--- src/rtl/w3op_fetch.sv ---
// Instruction fetch sequencer for w3op: walks a PC over an inclusive SRAM address
// range, absorbs the SRAM's one-cycle read latency and datapath stalls via a skid buffer.
module w3op_fetch #(
  parameter int                    CODE_WIDTH = 36,
  parameter int                    ADDR_WIDTH = 8,
  parameter logic [CODE_WIDTH-1:0] NOP_CODE   = '0
) (
  input  logic                  clock,
  input  logic                  reset_n,
  input  logic                  start,
  input  logic                  abort,
  input  logic [ADDR_WIDTH-1:0] start_addr,
  input  logic [ADDR_WIDTH-1:0] end_addr,
  output logic                  mem_en,
  output logic [ADDR_WIDTH-1:0] mem_addr,
  input  logic [CODE_WIDTH-1:0] mem_rdata,
  input  logic                  stall,
  output logic [CODE_WIDTH-1:0] code,
  output logic                  code_valid,
  output logic                  busy,
  output logic                  done
);

  typedef enum logic [1:0] {
    S_IDLE,
    S_RUN,
    S_DRAIN
  } state_e;

  state_e                state_q, state_d;
  logic [ADDR_WIDTH-1:0] pc_q, pc_d;
  logic [ADDR_WIDTH:0]   remaining_q, remaining_d;
  logic                  inflight_q, inflight_d;
  logic [CODE_WIDTH-1:0] out_q, out_d;
  logic                  out_valid_q, out_valid_d;
  logic [CODE_WIDTH-1:0] skid_q, skid_d;
  logic                  skid_valid_q, skid_valid_d;
  logic                  done_q, done_d;

  logic issue;
  logic consume;
  logic last;

  // With the skid buffer full no read can be in flight, so a consume never has to
  // place skid data and returning data in the same edge.
  assign issue   = (state_q == S_RUN) && !stall && !skid_valid_q && (remaining_q != '0);
  assign consume = out_valid_q && !stall;
  assign last    = consume && (state_q != S_IDLE) && (remaining_q == '0)
                   && !inflight_q && !skid_valid_q;

  always_comb begin
    // NOTE: every signal written here gets a default first so no latch is inferred.
    state_d      = state_q;
    pc_d         = pc_q;
    remaining_d  = remaining_q;
    inflight_d   = issue;
    out_d        = out_q;
    out_valid_d  = out_valid_q;
    skid_d       = skid_q;
    skid_valid_d = skid_valid_q;
    done_d       = 1'b0;

    if (issue) begin
      pc_d        = pc_q + 1'b1;
      remaining_d = remaining_q - 1'b1;
    end

    if (consume) begin
      if (skid_valid_q) begin
        out_d        = skid_q;
        skid_valid_d = 1'b0;
      end else if (inflight_q) begin
        out_d = mem_rdata;
      end else begin
        out_d       = NOP_CODE;
        out_valid_d = 1'b0;
      end
    end else if (inflight_q) begin
      if (!out_valid_q) begin
        out_d       = mem_rdata;
        out_valid_d = 1'b1;
      end else begin
        skid_d       = mem_rdata;
        skid_valid_d = 1'b1;
      end
    end

    unique case (state_q)
      S_IDLE: begin
        if (start) begin
          pc_d        = start_addr;
          remaining_d = {1'b0, ADDR_WIDTH'(end_addr - start_addr)} + 1'b1;
          state_d     = S_RUN;
        end
      end
      S_RUN: begin
        if (remaining_d == '0) state_d = S_DRAIN;
      end
      S_DRAIN: ;
      default: state_d = S_IDLE;
    endcase

    if (last) begin
      state_d = S_IDLE;
      done_d  = 1'b1;
    end

    // Abort wins over start and completion; data still returning is dropped.
    if (abort) begin
      state_d      = S_IDLE;
      remaining_d  = '0;
      inflight_d   = 1'b0;
      out_d        = NOP_CODE;
      out_valid_d  = 1'b0;
      skid_valid_d = 1'b0;
      done_d       = 1'b0;
    end
  end

  // NOTE: the skid data register is reset too, so the whole datapath is known after reset.
  always_ff @(posedge clock or negedge reset_n) begin
    if (!reset_n) begin
      // NOTE: sequential state uses non-blocking assignments only.
      state_q      <= S_IDLE;
      pc_q         <= '0;
      remaining_q  <= '0;
      inflight_q   <= 1'b0;
      out_q        <= NOP_CODE;
      out_valid_q  <= 1'b0;
      skid_q       <= NOP_CODE;
      skid_valid_q <= 1'b0;
      done_q       <= 1'b0;
    end else begin
      state_q      <= state_d;
      pc_q         <= pc_d;
      remaining_q  <= remaining_d;
      inflight_q   <= inflight_d;
      out_q        <= out_d;
      out_valid_q  <= out_valid_d;
      skid_q       <= skid_d;
      skid_valid_q <= skid_valid_d;
      done_q       <= done_d;
    end
  end

  assign mem_en     = issue;
  assign mem_addr   = pc_q;
  assign code       = out_q;
  assign code_valid = out_valid_q;
  assign busy       = (state_q != S_IDLE);
  assign done       = done_q;

endmodule

--- config.mk ---
export PLATFORM = ihp-sg13g2
export DESIGN_NAME = w3op_fetch
export DESIGN_NICKNAME = d
export VERILOG_FILES = /design/src/rtl/w3op_fetch.sv
export SDC_FILE = /design/constraint.sdc
export NUM_CORES = 1
export LEC_CHECK = 0
export BUFFER_PORTS_ARGS = -buffer_cell sg13g2_buf_2
export CORE_ASPECT_RATIO = 1.1
export CORE_MARGIN = 25
export CORE_UTILIZATION = 25
export DETAILED_ROUTE_END_ITERATION = 7
export PLACE_DENSITY_LB_ADDON = 0.25
export SYNTH_ARGS = -nofsm -noshare
export SYNTH_HDL_FRONTEND = slang
export SYNTH_SLANG_ARGS = --single-unit
export TNS_END_PERCENT = 10
--- constraint.sdc ---
create_clock -name clock -period 3.15 [get_ports clock]
set_input_delay 0.4725 -clock clock [delete_from_list [all_inputs] [get_ports clock]]
set_output_delay 0.4725 -clock clock [all_outputs]
set_load 0.02 [all_outputs]
--- ihp-sg13g2_excerpts/config.mk ---
# From ihp-sg13g2/config.mk (excerpt)
# A value set with ?= is a default, which the design's own settings replace.
export DONT_USE_CELLS += \
sg13g2_lgcp_1 \
sg13g2_sighold \
sg13g2_slgcp_1 \
sg13g2_dfrbp_2
export MIN_ROUTING_LAYER    ?= Metal2
export MAX_ROUTING_LAYER    ?= Metal5
--- ihp-sg13g2_excerpts/tech.lef ---
# From ihp-sg13g2/lef/sg13g2_tech.lef (excerpt)
LAYER Metal1
  TYPE ROUTING ;
  DIRECTION HORIZONTAL ;
  PITCH 0.42 ;
  WIDTH 0.16 ;
END Metal1
LAYER Metal2
  TYPE ROUTING ;
  DIRECTION VERTICAL ;
  PITCH 0.48 ;
  WIDTH 0.20 ;
END Metal2
LAYER Metal3
  TYPE ROUTING ;
  DIRECTION HORIZONTAL ;
  PITCH 0.42 ;
  WIDTH 0.20 ;
END Metal3
LAYER Metal4
  TYPE ROUTING ;
  DIRECTION VERTICAL ;
  PITCH 0.48 ;
  WIDTH 0.20 ;
END Metal4
LAYER Metal5
  TYPE ROUTING ;
  DIRECTION HORIZONTAL ;
  PITCH 0.42 ;
  WIDTH 0.20 ;
END Metal5
# From ihp-sg13g2/lef/sg13g2_stdcell.lef (excerpt)
SITE CoreSite
  CLASS CORE ;
  SIZE 0.48 BY 3.78 ;
END CoreSite
--- ihp-sg13g2_excerpts/setRC.tcl ---
# From ihp-sg13g2/setRC.tcl (excerpt)
# kohm/um and pF/um, for estimates until the routed wires are extracted.
set_layer_rc -layer Metal2 -resistance 2.53519E-03 -capacitance 1.69121E-04
set_layer_rc -layer Metal3 -resistance 1.54329E-03 -capacitance 1.82832E-04
set_layer_rc -layer Metal4 -resistance 6.31424E-04 -capacitance 1.66454E-04
set_layer_rc -layer Metal5 -resistance 6.84051E-04 -capacitance 8.57431E-05
set_wire_rc -signal -resistance 2.07259E-03 -capacitance 1.73072E-04
set_wire_rc -clock -resistance 2.48603E-03 -capacitance 1.44812E-04
--- ihp-sg13g2_excerpts/cells.lib ---
/* Excerpt of the cell library that the flow read, with its values unchanged. Cells: for some kinds
   of gate, the type with the most instances after synthesis of the first run. Some cells of the
   worst setup path after layout of the first run are included. Delay tables are given for some arcs
   of that path. Everything else is left out. */
/* ihp-sg13g2/lib/sg13g2_stdcell_typ_1p20V_25C.lib */
library (sg13g2_stdcell_typ_1p20V_25C) {
  delay_model : table_lookup;
  capacitive_load_unit (1,pf);
  leakage_power_unit : "1pW";
  time_unit : "1ns";
  voltage_unit : "1V";
  nom_temperature : 25;
  nom_voltage : 1.2;
  operating_conditions (sg13g2_stdcell_typ_1p20V_25C) {
    process : 1;
    temperature : 25;
    voltage : 1.2;
  }
  lu_table_template (TIMING_DELAY_7x7ds1) {
    variable_1 : input_net_transition;
    variable_2 : total_output_net_capacitance;
  }
  cell (sg13g2_a21oi_1) {
    area : 9.072;
    cell_leakage_power : 114.477;
    pin (Y) {
      direction : "output";
      function : "!((A1*A2)+B1)";
    }
    pin (A1) {
      direction : "input";
      capacitance : 0.00301392;
      rise_capacitance : 0.00298592;
      fall_capacitance : 0.00304192;
    }
    pin (A2) {
      direction : "input";
      capacitance : 0.00304949;
      rise_capacitance : 0.00309582;
      fall_capacitance : 0.00300316;
    }
    pin (B1) {
      direction : "input";
      capacitance : 0.00287829;
      rise_capacitance : 0.0029488;
      fall_capacitance : 0.00280779;
    }
  }
  cell (sg13g2_buf_2) {
    area : 9.072;
    pin (X) {
      direction : "output";
      function : "A";
      timing () {
        related_pin : "A";
        timing_sense : positive_unate;
        timing_type : combinational;
        cell_fall (TIMING_DELAY_7x7ds1) {
          index_1 ("0.0186, 0.0966, 0.174, 0.3294, 0.6408, 1.263, 2.5074");
          index_2 ("0.001, 0.0468, 0.078, 0.1296, 0.216, 0.36, 0.6");
          values ( \
            "0.0610477, 0.122568, 0.157706, 0.215185, 0.311077, 0.470558, 0.736255", \
            "0.0973287, 0.160149, 0.195372, 0.252816, 0.348678, 0.508213, 0.773823", \
            "0.121182, 0.185907, 0.221283, 0.278717, 0.374545, 0.533945, 0.799671", \
            "0.154834, 0.224317, 0.259635, 0.317004, 0.4127, 0.572011, 0.837483", \
            "0.200369, 0.278554, 0.314848, 0.371552, 0.466412, 0.625818, 0.890958", \
            "0.25536, 0.348347, 0.386094, 0.442896, 0.537948, 0.696205, 0.961124", \
            "0.323575, 0.436744, 0.478766, 0.539276, 0.635419, 0.794093, 1.05872" \
          );
        }
      }
    }
    pin (A) {
      direction : "input";
      capacitance : 0.00261926;
      rise_capacitance : 0.002663;
      fall_capacitance : 0.00257552;
    }
  }
  cell (sg13g2_dfrbpq_1) {
    area : 48.9888;
    cell_leakage_power : 510.516;
    pin (Q) {
      direction : "output";
      function : "IQ";
      timing () {
        related_pin : "CLK";
        timing_sense : non_unate;
        timing_type : rising_edge;
        cell_fall (TIMING_DELAY_7x7ds1) {
          index_1 ("0.0186, 0.0966, 0.174, 0.3294, 0.6408, 1.263, 2.5074");
          index_2 ("0.001, 0.0234, 0.039, 0.0648, 0.108, 0.18, 0.3");
          values ( \
            "0.154285, 0.209118, 0.243731, 0.300859, 0.396453, 0.555453, 0.820278", \
            "0.191894, 0.246853, 0.281603, 0.338701, 0.434144, 0.593605, 0.857955", \
            "0.217177, 0.272107, 0.306819, 0.363899, 0.459339, 0.618299, 0.883161", \
            "0.253708, 0.308658, 0.343414, 0.400468, 0.495945, 0.654813, 0.919667", \
            "0.304544, 0.359502, 0.394272, 0.451322, 0.546755, 0.705678, 0.97054", \
            "0.373717, 0.428682, 0.463415, 0.520528, 0.615938, 0.774976, 1.03977", \
            "0.460282, 0.51517, 0.549932, 0.607023, 0.702482, 0.861511, 1.12629" \
          );
        }
      }
    }
    pin (CLK) {
      direction : "input";
      capacitance : 0.00276968;
      rise_capacitance : 0.00296935;
      fall_capacitance : 0.00253673;
    }
    pin (D) {
      direction : "input";
      capacitance : 0.00141962;
      rise_capacitance : 0.00140953;
      fall_capacitance : 0.00142972;
    }
    pin (RESET_B) {
      direction : "input";
      capacitance : 0.00508666;
      rise_capacitance : 0.00509659;
      fall_capacitance : 0.00507838;
    }
    ff (IQ,IQN) {
      clear : "RESET_B'";
      clocked_on : "CLK";
      next_state : "D";
    }
  }
  cell (sg13g2_nor2_1) {
    area : 7.2576;
    cell_leakage_power : 82.9235;
    pin (Y) {
      direction : "output";
      function : "!(A+B)";
    }
    pin (A) {
      direction : "input";
      capacitance : 0.00304068;
      rise_capacitance : 0.00301218;
      fall_capacitance : 0.00306918;
    }
    pin (B) {
      direction : "input";
      capacitance : 0.00291906;
      rise_capacitance : 0.00299277;
      fall_capacitance : 0.00284534;
    }
  }
}
# ---- Word-level counts from Yosys, hierarchy flattened
# Cells that the tools add are included.
dict set report word_totals {
  ff_bits 95
  mem_count 0
  wordCells 75
  ram_bits 0
  out_inout_bits 48
  latch_bits 0
  rom_bits 0
}
dict set report classes {
  n_mul 0
  n_bitwise 1
  n_reduce_logical 23
  div_mod_pow 0
  order_cmp 0
  n_eq_ne 8
  n_shift 0
  addsub 4
  muxes 30
}
# operator n
set op_table {}
lappend op_table {{36-bit two-way mux} 6}
lappend op_table {{9-bit two-way mux} 4}
lappend op_table {{8-bit two-way mux} 3}
lappend op_table {{9-bit logical NOT} 2}
lappend op_table {{1-bit two-way mux} 12}
lappend op_table {{8-bit by 1-bit adder with 9-bit output (second input constant)} 1}
lappend op_table {{3-bit != test (second input constant)} 3}
lappend op_table {{3-bit AND reduction} 3}
lappend op_table {{9-bit nonzero test} 1}
lappend op_table {{9-bit by 1-bit subtractor with 9-bit output (second input constant)} 1}
lappend op_table {{8-bit by 1-bit adder with 8-bit output (second input constant)} 1}
lappend op_table {{1-bit logical AND} 8}
lappend op_table {{2-bit two-way mux} 4}
lappend op_table {{8-bit subtractor} 1}
lappend op_table {{2-bit case mux with 3 select lines} 1}
lappend op_table {{3-bit nonzero test} 2}
lappend op_table {{4-bit by 3-bit != test with 1-bit output (second input constant)} 1}
lappend op_table {{4-bit != test (second input constant)} 1}
lappend op_table {{2-bit AND reduction} 2}
lappend op_table {{1-bit logical NOT} 3}
lappend op_table {{3-bit by 2-bit != test with 1-bit output (second input constant)} 1}
lappend op_table {{2-bit by 1-bit equality test with 1-bit output (second input constant)} 1}
lappend op_table {{2-bit equality test (second input constant)} 1}
lappend op_table {{2-bit logical NOT} 1}
lappend op_table {{other kinds (2)} 2}

# ---- Logic depth before layout (Yosys ltp)
# Gate-level depths: netlist of the first run.
dict set report depth {
  depth_word 10
  ltp_mapped 11
  ltp_nobuf 9
}

# ---- Worst setup path before layout of the first run
# No wires, ideal clock.
dict set report synth_timing {
  path_kind {input port to flip-flop}
  start {input end_addr[1]}
  end {register remaining_q[8]}
  n_path_buf 1
  cell_stages 8
  arrival_ns 1.552
  path_slack_ns 1.473
  setup_ns 0.125
  path_cell_list {buf_4 > a221oi_1 > nor4_2 > nor2_2 > nor4_1 > nor4_2 > or4_1 > a21oi_2}
}
dict set report synth_via {
  elab_chain_cells 5
}
# item line_no
set synth_rtl {}
lappend synth_rtl {{start, declared} 13} ;# input logic [ADDR_WIDTH-1:0] end_addr,
lappend synth_rtl {{8-bit subtractor} 92} ;# remaining_d = {1'b0, ADDR_WIDTH'(end_addr - start_addr)} + 1'b1;
lappend synth_rtl {{8-bit by 1-bit adder with 9-bit output} 92}
lappend synth_rtl {{9-bit two-way mux} 90} ;# if (start) begin
lappend synth_rtl {{9-bit two-way mux} 88} ;# unique case (state_q)
lappend synth_rtl {{9-bit two-way mux} 109} ;# if (abort) begin
lappend synth_rtl {{named net remaining_d[8]} 32} ;# logic [ADDR_WIDTH:0] remaining_q, remaining_d;
lappend synth_rtl {{end signal, assigned} 136} ;# remaining_q <= remaining_d;
lappend synth_rtl {{end, declared} 32}
# The timed path passes the listed nets, and every way through them passes these cells.
# A chain may end at the register's enable or synchronous reset.

# ---- Worst setup path after layout of the first run
dict set report layout_timing {
  start {register remaining_q[1]}
  end {output mem_en}
}
dict set report layout_via {
  elab_chain_cells 2
}
# item line_no
set layout_rtl {}
lappend layout_rtl {{9-bit nonzero test} 46} ;# assign issue = (state_q == S_RUN) && !stall && !skid_valid_q && (remaining_q != '0);
lappend layout_rtl {{1-bit logical AND} 46}
lappend layout_rtl {{end, declared} 14} ;# output logic mem_en,
# No other way between the ends.

# ---- Use of the excerpt's cells after synthesis of the first run
# lib_cell n total_area_um2
set synth_cell_usage {}
lappend synth_cell_usage {dfrbpq_1 95 4653.9}
lappend synth_cell_usage {a21oi_1 54 489.9}
lappend synth_cell_usage {nor2_1 54 391.9}
lappend synth_cell_usage {buf_2 2 18.1}
lappend synth_cell_usage {{types not in the excerpt (34)} 334 3793.8}
lappend synth_cell_usage {{all cells} 539 9347.7}

# ---- Cell delays on the worst setup path of the routed design of the first run
# Extracted parasitics: loads include the wires, and delays are computed at the effective capacitance, not at the whole load.
dict set report layout_path_start {
  path_kind {flip-flop to output port}
  launch_clk_at_ns 0.3038
}
# lib_cell pins edge_in_out wire_delay_in_ns input_transition_ns fanout output_load_pF cell_delay_ns t_out_ns
set layout_path_arcs {}
lappend layout_path_arcs {dfrbpq_1 {CLK to Q} {rise to fall} 0.0000 0.0282 4 0.0213 0.2084 0.5122}
lappend layout_path_arcs {nor4_1 {A to Y} {fall to rise} 0.0003 0.0730 4 0.0200 0.3600 0.8725}
lappend layout_path_arcs {and3_1 {C to X} {rise to rise} 0.0004 0.3787 2 0.0076 0.2155 1.0884}
lappend layout_path_arcs {or2_1 {B to X} {rise to rise} 0.0001 0.0534 6 0.0373 0.1716 1.2601}
lappend layout_path_arcs {inv_4 {A to Y} {rise to fall} 0.0008 0.1565 5 0.0202 0.0600 1.3208}
lappend layout_path_arcs {buf_2 {A to X} {fall to fall} 0.0003 0.0420 1 0.0278 0.1077 1.4288}
dict set report layout_path_end {
  arrival_ns 1.4295
  required_time_ns 2.6775
  path_slack_ns 1.2480
}

==> results of run 1 <==
-- kinds of logic after synthesis --
kind of cell / after synthesis / share of synthesized area, %
compound gates: 127 / 14.32
xor+xnor: 27 / 4.193
buf+inv: 52 / 4.290
flops: 95 / 49.79
mux: 37 / 7.182
simple gates: 201 / 20.23
-- worst max path at each step --
stage / endpoint / slack (ns)
6_report: mem_en / 1.25
4_1_cts: mem_en / 1.25
3_3_place_gp: code[5] / 1.16
5_1_grt: mem_en / 1.10
2_1_floorplan: remaining_q[8] / 1.47
3_5_place_dp: code[8] / 1.13
-- critical path, delay by kind of cell (launching register included) --
kind | cells | cell delay, ns
buf+inv | 2 | 0.17
flops | 1 | 0.21
simple gates | 3 | 0.75
-- report_power, final --
| group | total [mW] | internal (mW) | switching [mW] |
|---|---|---|---|
| Clock | 1.13 | 0.761 | 0.366 |
| Sequential | 1.83 | 1.78 | 0.0525 |
| Combinational | 0.428 | 0.183 | 0.245 |
-- area by class of cell --
type / count / area share, %
clock buffer: 17 / 6.736
clock inverter: 1 / 0.04893
inverter: 9 / 0.4893
multi-input combinational: 392 / 38.59
sequential: 95 / 41.84
timing repair buffer: 162 / 12.30
-- per-layer routing --
metal | up-vias | wire (um) | part of all wire [%]
Metal5 | - | 0 | 0
Metal4 | 0 | 202 | 0.96
Metal3 | 43 | 10250 | 49
Metal2 | 2005 | 10660 | 50
Metal1 | 2264 | - | -
-- through the flow --
stage               instance area, sq um  power (mW)  hold WS (ns)
finish                             11120       3.391        0.3030
global route                       11120       3.521        0.3163
CTS                                11120       3.426        0.3065
detailed placement                 10370       2.283        0.2978
global placement                   10370       2.279        0.2980
floorplan                           9348       2.103        0.2839
-- synthesized netlist by cell type (3+ instances only) --
master,n
dfrbpq_1,95
a21oi_1,54
nor2_1,54
a21o_1,44
nor4_1,40
buf_1,38
mux2_1,37
nand2_1,22
o21ai_1,22
nor3_1,17
xnor2_1,16
nor2b_1,13
xor2_1,11
nand2b_1,10
nand3_1,10
inv_1,8
and2_1,5
or2_1,5
nand3b_1,4
nor4_2,4
a22oi_1,3
nand4_1,3
-- registers in the layout, indices dropped and copies added, names as in the netlist --
| name | count |
|---|---|
| code | 36 |
| skid_q | 36 |
| remaining_q | 9 |
| mem_addr | 8 |
| state_q | 2 |
| code_valid | 1 |
| done | 1 |
| inflight_q | 1 |
| skid_valid_q | 1 |
==> qor.csv, run 1 <==
stage;metric;value;unit
cells_and_area;drive_gt1_share;20.27;%
cells_and_area;layout_common_cells;buf_2 (106), dfrbpq_1 (95), buf_1 (56);
global_routing;grt_pass1_wl;32210;um
setup_path;crit_type;reg -> out;
detailed_routing;antenna_left;0;
setup_path;worstPathMaxFanout;6;
setup_path;crit_path_top_delay_cell;nor4_1;
placed_design;dp_hpwl;16940;um
yosys;synth-seq-area-share;49.79;%
cells_and_area;seqCellArea;0.004654;sq mm
global_routing;grt_pass1_vias;4686;
cells_and_area;multi_input_area;0.004293;sq mm
clock_network;cts_sinks;95;
sta;maxSlewViolCount;0;
setup_path;worstRegToRegCells;7;
sta;clock.fmax;0.5258;GHz
min_path;hold_path_depth;2;
placed_design;gp_congestion;0.5416;
sta;worst_slack;1.248;ns
cells_and_area;finalNetCount;734;
global_routing;grt_max_degree;17;
placed_design;dp_slack;1.135;ns
detailed_routing;drt-initial-drc-count;174;
setup_path;critPathLaunch;remaining_q[1];
sta;fin_crit;1.902;ns
setup_path;required;2.68;ns
power_and_ir_drop;p_leak;1654;nW
sta;grt_setup_unrepaired;no;
clock_network;cts_tree;done;
setup_path;endpoint_kind;output pin;
cells_and_area;num-fill-cells;2501;
clock_network;cts_made_buffers;17;
floorplanning;ios;105;
power_and_ir_drop;p_per_area;304.8;mW/mm^2
setup_path;crit_chain;nor4_1 > and3_1 > or2_1 > inv_4 > buf_2;
setup_path;max_stage_delay;0.36;ns
run;cap_violations;0;
floorplanning;chipHeight;252.8;um
yosys;avgSynthCellArea;17.34;sq um
floorplanning;die_w;234.4;um
sta;finalSetupViolCount;0;
placed_design;io_buffer_count;104;
clock_network;clockBufferDepth;2;
cells_and_area;finish.utilization;30.20;%
yosys;syn_area;0.009348;sq mm
clock_network;htreeDepth;4;
sta;drv_fanout;1;
setup_path;r2r_slack;1.46;ns
sta;hold_viol;0;
detailed_routing;num_vias;4312;
cells_and_area;antenna_cells;0;
floorplanning;initial_utilization;25.38;%
run_status;outcome;finished with violations;
global_routing;grt-busiest-layer;Metal2;
global_routing;grt.metal3_usage;8.376;%
placed_design;dpl.cell_count;658;
detailed_routing;wl_per_cell;31.24;um
floorplanning;die_area;0.05925;sq mm
min_path;hold_end;remaining_q[8];
yosys;yosys.area.top_type_share;49.79;%
sta;final.setup.tns;0;ns
setup_path;crit_arrival;1.43;ns
floorplanning;rows;53;
yosys;yosysWarnings;1;
clock_network;path_clk_slew;0.03;ns
setup_path;r2r_start;code_valid;
floorplanning;core-area;0.03683;sq mm
clock_network;cts_hold_buf;0;
run_status;violations;max-fanout violations;
sta;tightestPinTransition;0.5743;ns
yosys;synth_ff_type;dfrbpq_1;
yosys;synth_largest_area_cell;dfrbpq_1;
setup_path;cp-start-kind;flop;
global_routing;grt_util_metal4;0;%
detailed_routing;drt-vias-per-instance;6.379;
yosys;ys_seq_elements;95;
min_path;min_path_type;reg -> reg;
sta;relSlewSlack;77.10;%
sta;finalCritPeriodShare;60.38;%
yosys;synth_nets;596;
cells_and_area;layout_commonest_cell;buf_2;
detailed_routing;wl;21120;um
yosys;syn_inst;539;
global_routing;overflow;0;
clock_network;cts-root-buf;buf_8;
global_routing;track_usage;4.763;%
sta;finClkSkew;0.01218;ns
clock_network;clk_latency;0.31;ns
setup_path;r2r_end;code[8];
global_routing;antenna_found_initial;0;
yosys;synthTopCellsByArea;dfrbpq_1 (50%), mux2_1 (7.2%), a21o_1 (6.0%), a21oi_1 (5.2%), nor4_1 (4.7%);
clock_network;cts_resized;0;
detailed_routing;first_pass_iters;4;
yosys;synth_cell_types;38;
power_and_ir_drop;peakVddDrop;2733;uV
min_path;hold_start;remaining_q[8];
detailed_routing;drc;0;
cells_and_area;area_growth;19.00;%
floorplanning;n_tap_cell;0;
global_routing;grt_use_metal2;10.88;%
cells_and_area;instances_no_fill;676;
clock_network;cts_setup_buffers;0;
Note: power is estimated with default switching activity, not from simulation.
==> inputs of run 2 (changes only) <==
ABC_AREA = 1   (was unset)
clock period = 1.91 ns   (was 3.15 ns; I/O delays follow)
==> run 2 against run 1 <==
  * The run still ends with max-fanout violations unresolved
  * Core utilization increased by 1.3 points
  * Final cell count fell by 1.9%
  * Hold slack got worse by 0.13 ns
  * Critical path depth grew 8
  * Die area shrank 6.7%
  * First-iteration DRC count decreased by 49%
  * Clock-buffer cell count stayed put
  * Global-route usage decreased by 0.16 points
  * Largest power group unchanged
==> qor.csv, run 2 <==
stage;metric;value;unit
power_and_ir_drop;p_leak;1473;nW
yosys;ys_seq_elements;95;
power_and_ir_drop;peakVddDrop;7567;uV
detailed_routing;drt-vias-per-instance;5.911;
cells_and_area;finalNetCount;721;
clock_network;cts_made_buffers;17;
clock_network;htreeDepth;4;
placed_design;dp_hpwl;15060;um
min_path;hold_start;abort;
min_path;hold_path_depth;2;
yosys;synth_common_cells;dfrbpq_1 (95), o21ai_1 (88), nand2_1 (77);
yosys;syn_inst;516;
global_routing;grt_pass1_wl;28610;um
yosys;synth-seq-area-share;54.33;%
yosys;yosys.area.top_type_share;54.33;%
global_routing;grt.metal3_usage;8.680;%
detailed_routing;drc;0;
run;cap_violations;0;
yosys;yosys.cell_count.top_type;dfrbpq_1;
min_path;min_path_type;in -> reg;
run_status;outcome;finished with violations;
setup_path;critPathLaunch;skid_valid_q;
setup_path;endpoint_kind;flop;
setup_path;cp-start-kind;flop;
cells_and_area;drive_gt1_share;22.47;%
clock_network;cts-root-buf;buf_8;
sta;maxSlewViolCount;0;
setup_path;r2r_start;skid_valid_q;
clock_network;cts_sinks;95;
global_routing;track_usage;4.600;%
setup_path;crit_arrival;1.76;ns
floorplanning;initial_utilization;25.80;%
power_and_ir_drop;p_per_area;591.9;mW/mm^2
floorplanning;ios;105;
setup_path;required;2.09;ns
global_routing;grt_pass1_vias;4373;
floorplanning;rows;50;
sta;relSlewSlack;86.04;%
clock_network;cts_resized;0;
setup_path;worstRegToRegCells;13;
sta;finClkSkew;0.004384;ns
sta;grt_setup_unrepaired;no;
detailed_routing;drt-initial-drc-count;89;
sta;fin_crit;1.585;ns
floorplanning;n_tap_cell;0;
sta;hold_viol;0;
global_routing;grt-busiest-layer;Metal2;
cells_and_area;antenna_cells;0;
global_routing;grt_util_metal4;0;%
yosys;synth_cell_types;27;
cells_and_area;num-fill-cells;2222;
yosys;synth_ff_type;dfrbpq_1;
clock_network;cts_hold_buf;0;
sta;drv_fanout;1;
setup_path;worstPathMaxFanout;6;
cells_and_area;area_growth;22.11;%
power_and_ir_drop;p_total;6.191;mW
setup_path;crit_type;reg -> reg;
yosys;synthTopCellsByArea;dfrbpq_1 (54%), o21ai_1 (9.3%), nand2_1 (6.5%), mux2_1 (6.4%), a21oi_1 (5.1%);
yosys;yosysWarnings;1;
global_routing;antenna_found_initial;0;
clock_network;cts_setup_buffers;0;
run_status;violations;max-fanout violations;
floorplanning;chipHeight;244.1;um
sta;final.setup.tns;0;ns
floorplanning;core-area;0.03320;sq mm
sta;clock.fmax;0.6310;GHz
yosys;syn_area;0.008566;sq mm
detailed_routing;wl_per_cell;28.60;um
placed_design;io_buffer_count;104;
detailed_routing;first_pass_iters;4;
cells_and_area;layout_commonest_cell;buf_2;
global_routing;grt_use_metal2;9.788;%
yosys;synth_largest_area_cell;dfrbpq_1;
floorplanning;die_area;0.05529;sq mm
global_routing;overflow;0;
global_routing;grt_max_degree;17;
clock_network;path_clk_slew;0.03;ns
sta;finalSetupViolCount;0;
yosys;avgSynthCellArea;16.60;sq um
cells_and_area;layout_common_cells;buf_2 (108), dfrbpq_1 (95), o21ai_1 (88);
detailed_routing;antenna_left;0;
clock_network;cts_tree;done;
yosys;synth_nets;573;
detailed_routing;wl;18960;um
sta;tightestPinTransition;0.3501;ns
detailed_routing;num_vias;3919;
placed_design;gp_congestion;0.5489;
clock_network;clockBufferDepth;2;
clock_network;clk_latency;0.30;ns
floorplanning;die_w;226.5;um
sta;finalCritPeriodShare;82.97;%
[run 2: changes by cell type after synthesis, sizes merged, moves of 6 or more]
cell / previous run / this run
inv: 9 / 39
a21oi: 56 / 48
nor4: 44 / 0
buf: 43 / 28
nor2b: 15 / 4
o21ai: 22 / 88
nor3: 18 / 10
a21o: 44 / 3
nand2: 23 / 88
xnor2: 16 / 10
nor2: 55 / 32
mux2: 37 / 30
[run 2: where the power goes]
group          total, mW  internal, mW  switching (mW)
Combinational       1.05         0.425           0.630
Clock               1.86          1.25           0.607
Sequential          3.27          3.14           0.130
Total               6.19          4.82            1.37
[run 2: worst paths after layout]
kind	endpoint	slack, ns
worst max-delay path	state_q[0]	0.33
worst min-delay path	code_valid	0.17
worst max register to register	state_q[0]	0.33
worst min register to register	code[30]	0.29
max in group asynchronous	skid_q[15]	1.18
min in group asynchronous	mem_addr[5]	0.25
[run 2: final cells by class]
cell class                 count  area [sq um]  share of cell area [%]
clock buffer                  17         749.3                   7.164
clock inverter                 1         5.443                 0.05204
inverter                      39         223.2                   2.134
multi-input combinational    354          3485                   33.32
sequential                    95          4654                   44.49
timing repair buffer         157          1343                   12.84
[run 2: critical path, stage by stage, from the launching register on]
cell	delay (ns)
dfrbpq_1	0.26
inv_4	0.05
nand2b_2	0.05
nor3_2	0.12
nand2_2	0.15
inv_4	0.04
nand2_2	0.06
nor3_2	0.17
nand3_1	0.15
xor2_1	0.15
nand2_2	0.08
nand2_2	0.04
nand4_1	0.09
nand2_1	0.04
[run 2: metal layers]
metal	routed length [um]	share of wire, %	vias to the layer above
Metal1	-	-	2100
Metal2	9189	48	1795
Metal3	9695	51	24
Metal4	76	0.40	0
Metal5	0	0	-
[run 2: cell families (layout without fill, tap and decap cells)]
logic type | after synthesis | in the layout | share of synthesized area [%]
buffers and inverters | 67 | 214 | 4.978
XOR/XNOR | 18 | 18 | 3.050
multiplexers | 30 | 30 | 6.355
flip-flops | 95 | 95 | 54.33
AO/OA/AOI/OAI | 141 | 141 | 15.14
AND/OR/NAND/NOR | 165 | 165 | 16.14
[run 2: per-stage QoR]
step | cells | instance area [sq um] | util (%) | hold WS [ns] | setup WS (ns)
after floorplan | 516 | 8566 | - | 0.2686 | 0.4779
after global placement | 645 | 9705 | 29.23 | 0.2789 | 0.2837
after detailed placement | 645 | 9705 | 29.23 | 0.2815 | 0.2121
after CTS | 663 | 10460 | 31.50 | 0.1548 | 0.3088
after global routing | 663 | 10460 | 31.50 | 0.1583 | 0.1381
final | 663 | 10460 | 31.50 | 0.1688 | 0.3253
==> inputs of run 3 (changes only) <==
clock period = 1.5 ns   (was 1.91 ns; I/O delays follow)
==> run 3 against run 2 <==
  * The run still ends with max-fanout violations unresolved
  * Clock-buffer cell count did not move
  * Critical path type unchanged
  * Largest cell class unchanged
  * Combinational power rose by 32%
  * Sequential share of layout area fell by 0.86 points
==> qor.csv, run 3 (synthesis gave the netlist of run 2 again) <==
stage;metric;value;unit
min_path;min_path_type;in -> reg;
floorplanning;rows;50;
sta;clock.fmax;0.7131;GHz
power_and_ir_drop;p_int;6.181;mW
detailed_routing;wl_metal4;81;um
cells_and_area;layout_commonest_cell;buf_2;
placed_design;gp_congestion;0.5502;
global_routing;grt_pass1_wl;29280;um
detailed_routing;metal2_length;9702;um
detailed_routing;first_pass_iters;4;
global_routing;grt_pass1_vias;4343;
cells_and_area;finalNetCount;745;
sta;finClkSkew;0.003932;ns
clock_network;clk_latency;0.30;ns
setup_path;crit_arrival;1.58;ns
detailed_routing;route.metal3.wl;9497;um
run_status;violations;max-fanout violations;
run;cap_violations;0;
setup_path;critPathLaunch;remaining_q[5];
detailed_routing;wl;19280;um
setup_path;endpoint_kind;flop;
sta;drv_fanout;1;
floorplanning;initial_utilization;25.80;%
power_and_ir_drop;clockPowerShare;29.8;%
power_and_ir_drop;p_sw;1.746;mW
cells_and_area;drive_gt1_share;23.14;%
clock_network;cts_tree;done;
global_routing;antenna_found_initial;0;
power_and_ir_drop;swShare;22.02;%
global_routing;overflow;0;
detailed_routing;num_vias;4010;
power_and_ir_drop;pwr-share-seq;52.7;%
power_and_ir_drop;peakVddDrop;8279;uV
cells_and_area;layout_common_cells;buf_2 (115), dfrbpq_1 (95), o21ai_1 (88);
sta;maxSlewViolCount;0;
sta;finalCritPeriodShare;93.48;%
detailed_routing;drt-vias-per-instance;5.837;
sta;grt_setup_unrepaired;yes;
floorplanning;core-area;0.03320;sq mm
floorplanning;chipHeight;244.1;um
global_routing;track_usage;4.684;%
clock_network;cts_made_buffers;17;
placed_design;dpl.cell_count;668;
sta;hold_viol;0;
power_and_ir_drop;p_per_area;743.4;mW/mm^2
cells_and_area;instances_no_fill;687;
floorplanning;n_tap_cell;0;
placed_design;io_buffer_count;104;
cells_and_area;finish.utilization;32.12;%
sta;finalSetupViolCount;0;
detailed_routing;drc;0;
cells_and_area;seqCellArea;0.004654;sq mm
setup_path;worstPathMaxFanout;4;
sta;fin_crit;1.402;ns
clock_network;cts-root-buf;buf_8;
floorplanning;die_area;0.05529;sq mm
clock_network;htreeDepth;4;
placed_design;dp_hpwl;15460;um
clock_network;path_clk_slew;0.03;ns
min_path;hold_start;abort;
setup_path;crit_type;reg -> reg;
detailed_routing;antenna_left;0;
sta;tightestPinTransition;0.2455;ns
power_and_ir_drop;p_leak;1461;nW
cells_and_area;antenna_cells;0;
cells_and_area;area_growth;24.51;%
setup_path;cp-start-kind;flop;
clock_network;cts_hold_buf;0;
sta;relSlewSlack;90.21;%
cells_and_area;num-fill-cells;2233;
cells_and_area;multi_input_area;0.003496;sq mm
run_status;outcome;finished with violations;
detailed_routing;drt-initial-drc-count;158;
detailed_routing;wl_per_cell;28.07;um
clock_network;cts_sinks;95;
setup_path;r2r_start;remaining_q[5];
floorplanning;die_w;226.5;um
global_routing;grt_max_degree;17;
power_and_ir_drop;combPwrFrac;17.6;%
clock_network;clockBufferDepth;2;
power_and_ir_drop;p_total;7.929;mW
floorplanning;ios;105;
setup_path;required;1.68;ns
-- run 3: layer usage --
metal,vias up,track usage (%),part of all wire [%]
Metal1,2138,-,-
Metal2,1850,10.65,50
Metal3,22,8.309,49
Metal4,0,0,0.42
Metal5,-,0,0
-- run 3: cell type report --
| type | instances | area share, % |
|---|---|---|
| Clock buffer | 17 | 7.026 |
| Clock inverter | 1 | 0.05104 |
| Inverter | 39 | 2.093 |
| Multi-Input combinational cell | 354 | 32.78 |
| Sequential cell | 95 | 43.64 |
| Timing Repair Buffer | 181 | 14.41 |
-- run 3: worst paths after layout --
check | end | slack (ns) | depth (start not counted)
setup reg to reg | state_q[0] | 0.1 | 14
min in group asynchronous | code[22] | 0.33 | 2
hold / removal | code_valid | 0.1 | 2
max in group asynchronous | code[9] | 0.79 | 3
setup / recovery | state_q[0] | 0.1 | 14
hold reg to reg | code[3] | 0.29 | 2
-- run 3: power by group through the flow --
stage,Sequential (mW),Combinational [mW],Clock (mW)
2_1_floorplan,4.30,0.712,0
3_3_place_gp,4.20,1.39,0
3_5_place_dp,4.21,1.39,0
4_1_cts,4.18,1.40,2.40
5_1_grt,4.21,1.56,2.50
6_report,4.18,1.39,2.36
-- run 3: stage by stage --
stage / cell area [sq um] / setup TNS, ns / setup slack, ns / hold slack (ns)
after CTS: 10640 / 0 / 0.03029 / 0.08179
after global placement: 9885 / 0 / 0.004726 / 0.2799
after detailed placement: 9885 / -0.05377 / -0.02725 / 0.2833
final: 10670 / 0 / 0.09776 / 0.09632
after floorplan: 8566 / 0 / 0.1294 / 0.2686
after global routing: 10670 / -0.04398 / -0.03656 / 0.08604
-- run 3: repair_timing --
item                                    in CTS  in global routing
setup buffers                                0                  1
endpoints found under the setup margin       0                 16
resized for setup                            0                  6
endpoints found under the hold margin        0                  0
-- run 3: critical path, cell delays in order, from the launching register on --
cell,delay (ns)
dfrbpq_1,0.19
inv_1,0.07
nand3_1,0.07
nor2_2,0.04
nand2_1,0.04
nand2_2,0.09
inv_4,0.04
nand2_2,0.05
nor3_2,0.14
nand3_1,0.14
xor2_1,0.15
nand2_2,0.08
nand2_2,0.04
nand4_1,0.09
nand2_1,0.05
